<file path="src/rtl/ready_pkg.sv">
// Shared types for the two-board confirm handshake: FSM state encoding and
// the width helper used to size the saturating counters.
package ready_pkg;

    typedef enum logic [1:0] {
        IDLE,
        ARMED,
        COMMIT,
        RELEASE
    } state_t;

    // Smallest width that holds every value 0..n.
    function automatic int cnt_w(input longint unsigned n);
        return (n < 2) ? 1 : $clog2(n + 1);
    endfunction

endpackage

</file>
<file path="src/rtl/btn_debounce.sv">
// Two-flop synchroniser followed by a counting debouncer for the local
// confirm button; deb_local only moves after DEBOUNCE_CYCLES differing samples.
module btn_debounce #(
    parameter int unsigned DEBOUNCE_CYCLES = 1_000_000
) (
    input  logic clk,
    input  logic clr,
    input  logic btn_local,
    output logic deb_local
);
    import ready_pkg::*;

    localparam int CNT_W = cnt_w(longint'(DEBOUNCE_CYCLES));
    localparam logic [CNT_W-1:0] CNT_LAST = CNT_W'(DEBOUNCE_CYCLES - 1);

    logic             sync1_q, sync1_d;
    logic             sync2_q, sync2_d;
    logic             deb_q, deb_d;
    logic [CNT_W-1:0] cnt_q, cnt_d;

    always_comb begin
        sync1_d = btn_local;
        sync2_d = sync1_q;
        deb_d   = deb_q;
        cnt_d   = '0;
        // Flip on the last of a run of differing samples; the counter never passes CNT_LAST.
        if (sync2_q != deb_q) begin
            if (cnt_q >= CNT_LAST) begin
                deb_d = sync2_q;
            end else begin
                cnt_d = cnt_q + CNT_W'(1);
            end
        end
    end

    always_ff @(posedge clk) begin
        if (clr) begin
            sync1_q <= 1'b0;
            sync2_q <= 1'b0;
            deb_q   <= 1'b0;
            cnt_q   <= '0;
        end else begin
            sync1_q <= sync1_d;
            sync2_q <= sync2_d;
            deb_q   <= deb_d;
            cnt_q   <= cnt_d;
        end
    end

    assign deb_local = deb_q;

endmodule

</file>
<file path="src/rtl/ready_handshake.sv">
// Two-player confirm handshake: emits a one-cycle commit once both boards are ready.
// Optional ARMED abandonment is built when READY_TIMEOUT_EN is defined.
module ready_handshake #(
    parameter int unsigned DEBOUNCE_CYCLES = 1_000_000,
    parameter int unsigned TIMEOUT_CYCLES  = 500_000_000
) (
    input  logic clk,
    input  logic clr,
    input  logic btn_local,
    input  logic btn_opp,
    output logic ready_out,
    output logic commit,
    output logic waiting,
    output logic timeout
);
    import ready_pkg::*;

    logic   deb_local;
    logic   deb_prev_q, deb_prev_d;
    logic   opp_sync1_q, opp_sync1_d;
    logic   opp_s_q, opp_s_d;
    state_t state_q, state_d;
    logic   ready_q, ready_d;
    logic   commit_q, commit_d;
    logic   waiting_q, waiting_d;
    logic   timeout_q, timeout_d;
    logic   tmo_hit;
    logic   tmo_fire;

    btn_debounce #(
        .DEBOUNCE_CYCLES(DEBOUNCE_CYCLES)
    ) u_btn_debounce (
        .clk       (clk),
        .clr       (clr),
        .btn_local (btn_local),
        .deb_local (deb_local)
    );

`ifdef READY_TIMEOUT_EN
    localparam int TMO_W = cnt_w(longint'(TIMEOUT_CYCLES));
    localparam logic [TMO_W-1:0] TMO_LAST = TMO_W'(TIMEOUT_CYCLES - 1);

    logic [TMO_W-1:0] tmo_cnt_q, tmo_cnt_d;

    assign tmo_hit = (tmo_cnt_q >= TMO_LAST);

    always_comb begin
        tmo_cnt_d = '0;
        if (state_q == ARMED && state_d == ARMED) begin
            tmo_cnt_d = (tmo_cnt_q == '1) ? tmo_cnt_q : tmo_cnt_q + TMO_W'(1);
        end
    end

    always_ff @(posedge clk) begin
        if (clr) begin
            tmo_cnt_q <= '0;
        end else begin
            tmo_cnt_q <= tmo_cnt_d;
        end
    end
`else
    localparam int unsigned unused_timeout_cycles = TIMEOUT_CYCLES;
    assign tmo_hit = 1'b0;
`endif

    always_comb begin
        opp_sync1_d = btn_opp;
        opp_s_d     = opp_sync1_q;
        deb_prev_d  = deb_local;
        state_d     = state_q;
        tmo_fire    = 1'b0;
        case (state_q)
            IDLE: begin
                if (deb_local && !deb_prev_q) state_d = ARMED;
            end
            // Opponent readiness takes priority over an expiry in the same cycle.
            ARMED: begin
                if (opp_s_q) begin
                    state_d = COMMIT;
                end else if (tmo_hit) begin
                    state_d  = IDLE;
                    tmo_fire = 1'b1;
                end
            end
            COMMIT: state_d = RELEASE;
            RELEASE: begin
                if (!deb_local && !opp_s_q) state_d = IDLE;
            end
            default: state_d = IDLE;
        endcase
        ready_d   = (state_d == ARMED) || (state_d == COMMIT);
        commit_d  = (state_d == COMMIT);
        waiting_d = (state_d == ARMED);
        timeout_d = tmo_fire;
    end

    always_ff @(posedge clk) begin
        if (clr) begin
            opp_sync1_q <= 1'b0;
            opp_s_q     <= 1'b0;
            deb_prev_q  <= 1'b0;
            state_q     <= IDLE;
            ready_q     <= 1'b0;
            commit_q    <= 1'b0;
            waiting_q   <= 1'b0;
            timeout_q   <= 1'b0;
        end else begin
            opp_sync1_q <= opp_sync1_d;
            opp_s_q     <= opp_s_d;
            deb_prev_q  <= deb_prev_d;
            state_q     <= state_d;
            ready_q     <= ready_d;
            commit_q    <= commit_d;
            waiting_q   <= waiting_d;
            timeout_q   <= timeout_d;
        end
    end

    assign ready_out = ready_q;
    assign commit    = commit_q;
    assign waiting   = waiting_q;
    assign timeout   = timeout_q;

endmodule

</file>
<file path="config.mk">
export PLATFORM = asap7
export DESIGN_NAME = ready_handshake
export DESIGN_NICKNAME = d
export VERILOG_FILES = /design/src/rtl/ready_pkg.sv /design/src/rtl/btn_debounce.sv /design/src/rtl/ready_handshake.sv
export SDC_FILE = /design/constraint.sdc
export NUM_CORES = 1
export LEC_CHECK = 0
export BUFFER_PORTS_ARGS = -buffer_cell BUFx2_ASAP7_75t_R
export CAP_MARGIN = 20
export CORE_ASPECT_RATIO = 0.7
export CORE_MARGIN = 2
export CORE_UTILIZATION = 25
export CORNER = BC
export DETAILED_ROUTE_END_ITERATION = 16
export PLACE_DENSITY_LB_ADDON = 0.25
export RECOVER_POWER = 50
export SLEW_MARGIN = 25
export SYNTH_ARGS = -nofsm -noshare
export SYNTH_HDL_FRONTEND = slang
export SYNTH_SLANG_ARGS = --single-unit
</file>
<file path="constraint.sdc">
# times in ps, capacitances in fF
create_clock -name clk -period 270 [get_ports clk]
set_input_delay 54 -clock clk [delete_from_list [all_inputs] [get_ports clk]]
set_output_delay 54 -clock clk [all_outputs]
set_load 5 [all_outputs]
</file>
==> results of run 1 <==
==> layout make-up <==
cell class,count,share of cell area (%)
Clock buffer,8,3.87
Inverter,15,2.85
Multi-Input combinational cell,98,44.7
Sequential cell,31,39.3
Tap cell,54,6.84
Tie cell,1,0.190
Timing Repair Buffer,7,2.28
==> through the flow <==
step	instance area [sq um]	utilization [%]	total power, mW	worst slack (ps)
finish	23.0	29.1	0.318	50.2
global route	23.0	29.1	0.325	43.5
CTS	23.0	29.1	0.319	50.0
detailed placement	22.1	28.0	0.187	45.2
global placement	22.1	28.0	0.186	47.6
floorplan	21.0	-	0.187	51.0
==> placed cells by master, fill, tap and decap left out, drive strengths merged <==
master   n
OAI21    5
OR4      7
AO21     5
AO31     3
AND3    16
OR3      8
NOR2     9
AOI221   1
BUF     15
OA211    7
OR2      4
DFFHQN  31
NAND3    1
AND4     1
AO221    1
INV     15
NAND2   11
AND2     6
AND5     2
NOR3     2
OR5      3
TIELO    1
XOR2     3
OA21     3
==> power breakdown <==
group          internal (mW)  switching (mW)
sequential             0.174         0.00102
clock                 0.0785          0.0588
combinational        0.00247         0.00332
==> worst reg2reg max path, stage delays in order, from the launching register on <==
cell      delay, ps
DFFHQNx1         53
OR5x1            40
OR5x1            40
OA211x2          43
OA211x2          41
==> per-layer routing <==
metal / track usage, % / vias up
M1: - / 542
M2: 5.20 / 677
M3: 3.68 / 24
M4: 0.979 / 11
M5: 1.39 / 0
M6: 0 / 0
M7: 0 / -
==> cell usage after synthesis (all sizes together) <==
library cell	count
OAI21	5
OA21	3
AND3	16
AND2	6
OR4	7
OR3	8
NOR2	9
AOI221	1
TIELO	1
NAND2	11
NOR3	2
BUF	11
INV	15
AND4	1
AO221	1
OR5	3
DFFHQN	31
OA211	7
OR2	4
AO31	3
AO21	5
XOR2	3
NAND3	1
AND5	2
==> logic make-up after synthesis <==
logic type,after synthesis
AND/OR/NAND/NOR,70
flip-flops,31
buffers and inverters,26
AO/OA/AOI/OAI,25
XOR/XNOR,3
other,1
==> path summary, 6_finish.rpt <==
check	to	cells after the start	slack, ps
max	u_btn_debounce.cnt_q[15]	4	50
min	u_btn_debounce.sync1_q	2	24
max reg2reg	u_btn_debounce.cnt_q[15]	4	50
min reg2reg	opp_s_q	1	34
==> state kept, by name (all words and copies together) (netlist names) <==
name,cells
commit,1
deb_prev_q,1
opp_s_d,1
opp_s_q,1
ready_out,1
state_q,2
u_btn_debounce.cnt_q,20
u_btn_debounce.deb_local,1
u_btn_debounce.sync1_q,1
u_btn_debounce.sync2_q,1
waiting,1
==> metrics.md, run 1 <==
| Metric | Value |
|---|---|
| Result of the run | `finished, final reports clean` |
| Number of inserted filler cells in the final layout | `351` |
| Routed wl M3 | `128 um` |
| M4 wire length | `roughly 13 um` |
| Average instance area after synthesis | `0.135 sq um` |
| Post-synthesis sequential area ratio | `43.1%` |
| Synth area leader | `DFFHQNx1` |
| Final critical delay including setup and external delays | `220 ps` |
| Cell Rows | `27` |
| Worst-case headroom to the max-slew limit | `approximately four fifths` |
| Worst-Skew Late Latency | `between 40 and 50 ps` |
| Max-slew violation count | `0` |
| Vias/cell | `~6` |
| Global-route wire length before repair | `518 um` |
| Vias in the first global route | `approximately 1200` |
| Hold Slack | `approximately 24 ps` |
| Share of the synthesized netlist area taken by xor and xnor gates | `2.29%` |
| Area used by multi-input combinational logic | `10.3 sq um` |
| Cells traversed along the worst timing path | `OR5x1 -> OR5x1 -> OA211x2 -> OA211x2` |
| Kind of start point of the critical path | `flip-flop` |
| Endpoint class of the critical path | `flip-flop` |
| Synthesized cell area | `between 20 and 25 sq um` |
| PostCTS Resize Cnt | `0` |
| Number of clock sinks seen by CTS | `31` |
| Most area-consuming cells after synthesis | `DFFHQNx1 43%, AND3x1 6.7%, NAND2x1 4.6%, OA211x2 3.9%, NOR2x1 3.8%` |
| Global routing usage summed across all routing layers | `~2.3%` |
| Clk pin slew, worst setup/hold paths | `about 15 ps` |
| Cell family with most CP delay | `compound AO/OA/AOI/OAI gates` |
| Final Instance Count excl. Fillers | `214` |
| Fraction of final layout cells with drive strength greater than 1 | `about a quarter` |
| TritonCTS Buffers | `5` |
| Clock tree from TritonCTS | `done` |
| Master of the slowest instance on the critical path | `DFFHQNx1` |
| Worst min path class | `input pin to flip-flop` |
| Setup repair after global routing missed its margin | `false` |
| Combinational family with the most area after synthesis | `simple AND/OR/NAND/NOR gates` |
| Number of instances in the placed design | `around 210` |
| Min-delay src | `btn_local` |
| Post-detailed-routing wire length | `between 300 and 400 um` |
| CP Data Arrival Time | `roughly 260 ps` |
| Number of nets at the end of the flow | `~160` |
| CTS Root Cell | `BUFx4` |
| Cts-stage hold buffer count | `0` |
| Area of the die | `174 sq um` |
| Total congestion overflow | `0` |
| Number of max-cap violations | `0` |
| Starting DRC count in detailed routing | `29` |
| Number of buffers inserted by port buffering | `6` |
| Complex-gate fraction of the synthesized area | `15.2%` |
| Buffer levels on the longest clock path | `2` |
| Total number of vias | `between 1000 and 1500` |
| Worst reg2reg path startpoint | `u_btn_debounce.cnt_q[0]` |
| Fmax | `around 4600 MHz` |
| Warning count from the yosys run | `1` |
| Critical path required time | `approximately 300 ps` |
| Routed Antenna Nets | `0` |
| Synthesized-area fraction occupied by adder cells | `0%` |
| HPWL reported at the end of detailed placement | `approximately 220 um` |
| Worst Clk Skew | `approximately 2.5 ps` |
| Accumulated negative setup slack | `0 ps` |
| Total iterations of the first detailed-routing run | `2` |
| Worst IR Drop VDD | `roughly 2.8 mV` |
| Total core area | `just under 80 sq um` |
| Final setup vio count | `0` |
| Number of distinct library cell variants in the gate-level netlist after synthesis | `26` |
| Die Y-Extent | `approximately 12 um` |
| Worst Path Buf+Inv | `0` |
| Highest layer used for signal routing | `M5` |
| Delay of the slowest cell on the worst path | `~53 ps` |
| Critical path startpoint | `u_btn_debounce.cnt_q[0]` |
| Leakage power | `about 13 nW` |
| Largest net degree at the start of global routing | `21` |
| Routability congestion estimate from global placement | `about 0.51` |
| DRC errors left | `0` |
| Htree depth | `2` |
| Antenna fix cells | `0` |
| Power per unit of standard cell area | `around 14000 nW/um^2` |
| Final worst-path cycle share | `about four fifths` |
| Detailed-route wire length per cell | `~1.4 um` |
| Count of pins on the block boundary | `8` |
| Maximum net fanout on the critical path | `20` |
| Worst-Margin Slew | `between 50 and 60 ps` |
| Critical path type | `flip-flop to flip-flop` |
| Simple-gate share of the synthesized area | `31.5%` |
| Area growth from synthesis to layout | `9.58%` |
| Number of nets produced by synthesis | `160` |
| Routed length on M2 | `about 150 um` |
| Final hold violations | `0` |
| Post-CTS setup buffer count | `0` |
| Share of Yosys cell area claimed by the top area cell type | `a little over two fifths` |
| Synth Instances | `~160` |
| Flip-flop and latch area | `between 9 and 10 sq um` |
| Horizontal die dimension | `around 15 um` |
| Yosys reg bits | `31` |
| Initial Utilization | `a little over a quarter` |
Note: power is estimated with default switching activity, not from simulation.
==> run 2: changes to the inputs <==
==> constraint.sdc (replaced) <==
# times in ps, capacitances in fF
create_clock -name clk -period 190 [get_ports clk]
set_input_delay 38 -clock clk [delete_from_list [all_inputs] [get_ports clk]]
set_output_delay 38 -clock clk [all_outputs]
set_load 5 [all_outputs]
==> run 2 against run 1 <==
Highest routed layer unchanged. Core utilization grew 3.0 points. Die area is the same. Critical endpoint is now u_btn_debounce.cnt_q[17]. Largest power group unchanged. First-iteration DRC count grew 34%.
==> metrics.md, run 2 (synthesized netlist as in run 1, its figures left out) <==
| Metric | Value |
|---|---|
| Die Y-Extent | `11.7 um (unchanged)` |
| Total number of vias | `1447 (was 1254)` |
| Global-route wire length before repair | `602 um (was 518 um)` |
| Most frequent standard cell in the layout excluding fill and tap cells | `DFFHQNx1 (unchanged)` |
| Cells traversed along the worst timing path | `OR5x1 -> BUFx3 -> OR5x1 -> OR4x1 -> AND3x1 (was OR5x1 -> OR5x1 -> OA211x2 -> OA211x2)` |
| Final worst-path cycle share | `97.0% (was 81.4%)` |
| HPWL reported at the end of detailed placement | `296 um (was 224 um)` |
| Vias in the first global route | `1317 (was 1211)` |
| Power per unit of standard cell area | `18100 nW/um^2 (was 13800 nW/um^2)` |
| Horizontal die dimension | `15.0 um (unchanged)` |
| DRC errors left | `0 (unchanged)` |
| Final design instance area without fill | `25.4 sq um (was 23.0 sq um)` |
| Max reg flops | `20 (unchanged)` |
| Number of nets at the end of the flow | `189 (was 163)` |
| Clk pin slew, worst setup/hold paths | `16 ps (was 15 ps)` |
| Total iterations of the first detailed-routing run | `2 (unchanged)` |
| Number of clock sinks seen by CTS | `31 (unchanged)` |
| Number of max-cap violations | `0 (unchanged)` |
| Delay of the slowest cell on the worst path | `43 ps (was 53 ps)` |
| Final hold violations | `0 (unchanged)` |
| Commonest cells after routing, fill and taps aside | `30 x DFFHQNx1, 24 x BUFx3, 16 x AND3x1, 15 x INVx1, 11 x NAND2x1 (was 31 x DFFHQNx1, 16 x AND3x1, 15 x INVx1, 11 x NAND2x1, 9 x NOR2x1)` |
| Total core area | `79.1 sq um (unchanged)` |
| M4 wire length | `21 um (was 13 um)` |
| Reg with most FFs | `u_btn_debounce.cnt_q (unchanged)` |
| Worst-Skew Late Latency | `41 ps (was 40 ps)` |
| Count of pins on the block boundary | `8 (unchanged)` |
| Worst-case headroom to the max-slew limit | `85.4% (was 81.9%)` |
| Post-CTS setup buffer count | `0 (unchanged)` |
| Max-slew violation count | `0 (unchanged)` |
| Fmax | `5430 MHz (was 4550 MHz)` |
| Routed Antenna Nets | `0 (unchanged)` |
| Clock tree from TritonCTS | `done (unchanged)` |
| Routed length on M2 | `182 um (was 150 um)` |
| Worst Clk Skew | `3.41 ps (was 2.53 ps)` |
| Vias/cell | `6.03 (was 5.86)` |
| Critical path required time | `226 ps (was 309 ps)` |
| Post-detailed-routing wire length | `380 um (was 307 um)` |
| Total congestion overflow | `0 (unchanged)` |
| Number of inserted filler cells in the final layout | `378 (was 351)` |
| Critical path type | `flip-flop to flip-flop (unchanged)` |
| Number of buffers inserted by port buffering | `6 (unchanged)` |
| CP Data Arrival Time | `221 ps (was 258 ps)` |
| Cell seen most often among critical-path stages | `OR5x1` |
| Routed wl M3 | `170 um (was 128 um)` |
| TritonCTS Buffers | `5 (unchanged)` |
| Largest registers in the final layout | `u_btn_debounce.cnt_q (20), state_q (2) (unchanged)` |
| CTS Root Cell | `BUFx4 (unchanged)` |
| Worst IR Drop VDD | `3.68 mV (was 2.79 mV)` |
| Worst-Margin Slew | `46.7 ps (was 57.9 ps)` |
| Kind of start point of the critical path | `flip-flop (unchanged)` |
| Fraction of final layout cells with drive strength greater than 1 | `37.1% (was 25.6%)` |
| Cell Rows | `27 (unchanged)` |
| Antenna fix cells | `0 (unchanged)` |
| Buffer levels on the longest clock path | `2 (unchanged)` |
| Area of the die | `174 sq um (unchanged)` |
| Master of the slowest instance on the critical path | `DFFHQNx2 (was DFFHQNx1)` |
| Worst Path Buf+Inv | `1 (was 0)` |
| Final setup vio count | `0 (unchanged)` |
| Leakage power | `16.8 nW (was 13.0 nW)` |
| Setup repair after global routing missed its margin | `false (unchanged)` |
| Largest net degree at the start of global routing | `11 (was 21)` |
| Result of the run | `finished, final reports clean (unchanged)` |
| Detailed-route wire length per cell | `1.58 um (was 1.43 um)` |
| Routability congestion estimate from global placement | `0.543 (was 0.510)` |
| Cts-stage hold buffer count | `0 (unchanged)` |
| Global routing usage summed across all routing layers | `2.65% (was 2.27%)` |
| Area growth from synthesis to layout | `20.8% (was 9.58%)` |
| Final critical delay including setup and external delays | `184 ps (was 220 ps)` |
| Maximum net fanout on the critical path | `8 (was 20)` |
| Starting DRC count in detailed routing | `39 (was 29)` |
| Htree depth | `2 (unchanged)` |
| Final Core Density | `32.0% (was 29.1%)` |
| Standard cell area after detailed placement | `24.3 sq um (was 22.1 sq um)` |
| Cell family with most CP delay | `simple AND/OR/NAND/NOR gates (was compound AO/OA/AOI/OAI gates)` |
| Endpoint class of the critical path | `flip-flop (unchanged)` |
| Initial Utilization | `26.5% (unchanged)` |
| Worst min path class | `input pin to flip-flop (unchanged)` |
## run 2: per-stage QoR
| stage | std cells | hold WS [ps] | setup WS (ps) | total power [mW] | TNS (ps) |
|---|---|---|---|---|---|
| after CTS | 239 | 7.89 | 1.15 | 0.463 | 0 |
| after global placement | 231 | 32.9 | 3.64 | 0.267 | 0 |
| after floorplan | 156 | 32.7 | -21.5 | 0.265 | -217 |
| after detailed placement | 231 | 33.5 | -1.20 | 0.267 | -1.39 |
| final | 240 | 8.11 | 5.72 | 0.460 | 0 |
| after global routing | 240 | 6.65 | 0.549 | 0.471 | 0 |
## run 2: timing repair
item,CTS,global route
cloned,0,1
endpoints found under the hold margin,0,0
gates resized for setup,0,1
endpoints found under the setup margin,2,10
pin swaps,2,1
## run 2: worst paths after layout
path | start | end | slack, ps | cells past startpoint
worst max-delay path | u_btn_debounce.cnt_q[1] | u_btn_debounce.cnt_q[17] | 6 | 5
worst min-delay path | btn_local | u_btn_debounce.sync1_q | 8 | 2
worst max register to register | u_btn_debounce.cnt_q[1] | u_btn_debounce.cnt_q[17] | 6 | 5
worst min register to register | opp_s_d | opp_s_q | 33 | 1
## run 2: power by group
group	switching [mW]	total [mW]	leakage, nW	internal (mW)
registers	0.00104	0.248	5.15	0.247
clock network	0.0838	0.201	0.739	0.117
logic	0.00567	0.0106	10.9	0.00487
total	0.0905	0.460	16.8	0.369
## run 2: cell type report
cell class                 instances  area [sq um]  area share (%)
clock buffer                       8         0.933            3.68
inverter                          15         0.656            2.59
multi-input combinational         99          10.4            41.1
sequential                        31          9.05            35.7
tap                               54          1.57            6.21
tie                                1        0.0437           0.173
timing repair buffer              32          2.68            10.6
## run 2: routing by layer
layer  GRT usage (%)  share of wire, %  vias up
M7                 0                 0        -
M6                 0                 0        0
M5             0.650               1.6        0
M4              1.09               5.5        9
M3              4.65                45       56
M2              6.54                48      785
M1                 -                 -      597
==> run 3: changes to the inputs <==
--- a/config.mk
+++ b/config.mk
@@ -14,6 +14,8 @@
 export DETAILED_ROUTE_END_ITERATION = 16
 export PLACE_DENSITY_LB_ADDON = 0.25
 export RECOVER_POWER = 50
+export SETUP_SLACK_MARGIN = 20.0
+export SKIP_LAST_GASP = 1
 export SLEW_MARGIN = 25
 export SYNTH_ARGS = -nofsm -noshare
 export SYNTH_HDL_FRONTEND = slang
==> run 3 against run 2 <==
Clock power down 10%. Clock skew down 1.3 ps. Critical path depth unchanged. Sequential power about the same. Critical path type unchanged. Largest cell class unchanged. Largest power group unchanged. Highest routed layer unchanged.
==> metrics.md, run 3 (synthesized netlist as in run 1, its figures left out) <==
| Metric | Value |
|---|---|
| Maximum net fanout on the critical path | `8 (unchanged)` |
| Critical path type | `flip-flop to flip-flop (unchanged)` |
| Global-route wire length before repair | `615 um (was 602 um)` |
| Max-slew violation count | `0 (unchanged)` |
| Starting DRC count in detailed routing | `57 (was 39)` |
| Most frequent standard cell in the layout excluding fill and tap cells | `DFFHQNx1 (unchanged)` |
| Routed wl M3 | `159 um (was 170 um)` |
| Detailed-route wire length per cell | `1.59 um (was 1.58 um)` |
| Die Y-Extent | `11.7 um (unchanged)` |
| Leakage power | `17.1 nW (was 16.8 nW)` |
| Number of clock sinks seen by CTS | `31 (unchanged)` |
| Final hold violations | `0 (unchanged)` |
| Highest layer used for signal routing | `M5 (unchanged)` |
| Initial Utilization | `26.5% (unchanged)` |
| TritonCTS Buffers | `5 (unchanged)` |
| Accumulated negative setup slack | `0 ps (unchanged)` |
| Total core area | `79.1 sq um (unchanged)` |
| Total iterations of the first detailed-routing run | `2 (unchanged)` |
| Master of the slowest instance on the critical path | `DFFHQNx2 (unchanged)` |
| Number of buffers inserted by port buffering | `6 (unchanged)` |
| DRC errors left | `0 (unchanged)` |
| Vias/cell | `5.82 (was 6.03)` |
| Fmax | `5470 MHz (was 5430 MHz)` |
| Power Total | `0.440 mW (was 0.460 mW)` |
| Worst-Skew Late Latency | `40 ps (was 41 ps)` |
| Total congestion overflow | `0 (unchanged)` |
| Vias in the first global route | `1306 (was 1317)` |
| Area growth from synthesis to layout | `21.7% (was 20.8%)` |
| Routed Antenna Nets | `0 (unchanged)` |
| Worst IR Drop VDD | `4.05 mV (was 3.68 mV)` |
| Total number of vias | `1402 (was 1447)` |
| Critical path required time | `228 ps (was 226 ps)` |
| Worst Clk Skew | `2.13 ps (was 3.41 ps)` |
| M4 wire length | `25 um (was 21 um)` |
| Largest net degree at the start of global routing | `10 (was 11)` |
| Global routing usage summed across all routing layers | `2.72% (was 2.65%)` |
| Cell seen most often among critical-path stages | `OR5x1 (unchanged)` |
| Horizontal die dimension | `15.0 um (unchanged)` |
| HPWL reported at the end of detailed placement | `284 um (was 296 um)` |
| Cells traversed along the worst timing path | `OR5x1 -> OR5x1 -> OA211x2 -> BUFx4f -> AND3x1 (was OR5x1 -> BUFx3 -> OR5x1 -> OR4x1 -> AND3x1)` |
| CP Data Arrival Time | `221 ps (about the same)` |
| CTS Root Cell | `BUFx4 (unchanged)` |
| Final Core Density | `32.3% (was 32.0%)` |
| Power per unit of standard cell area | `17200 nW/um^2 (was 18100 nW/um^2)` |
| Clock tree from TritonCTS | `done (unchanged)` |
| Commonest cells after routing, fill and taps aside | `30 x DFFHQNx1, 23 x BUFx3, 16 x AND3x1, 15 x INVx1, 11 x NAND2x1 (was 30 x DFFHQNx1, 24 x BUFx3, 16 x AND3x1, 15 x INVx1, 11 x NAND2x1)` |
| Clk pin slew, worst setup/hold paths | `15 ps (was 16 ps)` |
| Final setup vio count | `0 (unchanged)` |
| Routed length on M2 | `189 um (was 182 um)` |
| Kind of start point of the critical path | `flip-flop (unchanged)` |
| Post-detailed-routing wire length | `382 um (was 380 um)` |
| Final worst-path cycle share | `96.2% (was 97.0%)` |
| Cell Rows | `27 (unchanged)` |
| Count of pins on the block boundary | `8 (unchanged)` |
| Worst min path class | `input pin to flip-flop (unchanged)` |
| Worst-case headroom to the max-slew limit | `85.8% (was 85.4%)` |
| Reg with most FFs | `u_btn_debounce.cnt_q (unchanged)` |
| Buffer levels on the longest clock path | `2 (unchanged)` |
| Area of the die | `174 sq um (unchanged)` |
| Antenna fix cells | `0 (unchanged)` |
| Result of the run | `finished, final reports clean (unchanged)` |
| Max reg flops | `20 (unchanged)` |
| Fraction of final layout cells with drive strength greater than 1 | `36.9% (was 37.1%)` |
| Worst-Margin Slew | `45.5 ps (was 46.7 ps)` |
| Routability congestion estimate from global placement | `0.541 (was 0.543)` |
| Largest registers in the final layout | `u_btn_debounce.cnt_q (20), state_q (2) (unchanged)` |
| Delay of the slowest cell on the worst path | `43 ps (about the same)` |
| Number of nets at the end of the flow | `190 (was 189)` |
| Htree depth | `2 (unchanged)` |
| Setup repair after global routing missed its margin | `true (was false)` |
| Number of max-cap violations | `0 (unchanged)` |
| Final critical delay including setup and external delays | `183 ps (was 184 ps)` |
| Endpoint class of the critical path | `flip-flop (unchanged)` |
-- run 3: layer usage --
metal / up-vias / GRT usage, %
M1: 598 / -
M2: 734 / 6.93
M3: 61 / 4.47
M4: 9 / 1.07
M5: 0 / 0.813
M6: 0 / 0
M7: - / 0
-- run 3: final timing paths --
path | start | depth (start not counted) | slack [ps] | to
setup / recovery | u_btn_debounce.cnt_q[1] | 5 | 7 | u_btn_debounce.cnt_q[4]
hold / removal | btn_local | 2 | 9 | u_btn_debounce.sync1_q
setup reg to reg | u_btn_debounce.cnt_q[1] | 5 | 7 | u_btn_debounce.cnt_q[4]
hold reg to reg | opp_s_d | 1 | 32 | opp_s_q
-- run 3: repair_timing --
item	4_1_cts	5_1_grt
setup buffers	3	0
hold endpoints to repair	0	0
pin swaps	6	2
endpoints found under the setup margin	20	20
hold buffers	0	0
gates resized for setup	6	0
gates cloned	1	0
-- run 3: final cells by class --
class,instances,area [sq um]
Clock buffer,8,0.816
Fill cell,355,53.6
Inverter,15,0.656
Multi-Input combinational cell,99,10.6
Sequential cell,31,9.05
Tap cell,54,1.57
Tie cell,1,0.0437
Timing Repair Buffer,33,2.86
-- run 3: power by group --
| group | internal [mW] | leakage (nW) | switching, mW |
|---|---|---|---|
| clock | 0.0948 | 0.598 | 0.0854 |
| sequential | 0.247 | 5.15 | 0.00105 |
| combinational | 0.00537 | 11.3 | 0.00597 |
-- run 3: worst max-delay path, delay by kind of cell (launching register included) --
family	cells	cell delay (ps)
AND/OR/NAND/NOR	3	81
flip-flops	1	43
buffers and inverters	1	20
AO/OA/AOI/OAI	1	35
-- run 3: stage by stage --
step / cell area [sq um] / hold WS [ps] / worst slack (ps) / std cells
floorplan: 21.0 / 32.7 / -21.5 / 156
global placement: 24.1 / 33.0 / 4.03 / 229
detailed placement: 24.1 / 33.2 / 0.702 / 229
CTS: 25.6 / 8.35 / 8.25 / 241
global route: 25.6 / 7.19 / 4.08 / 241
finish: 25.6 / 9.04 / 7.13 / 241
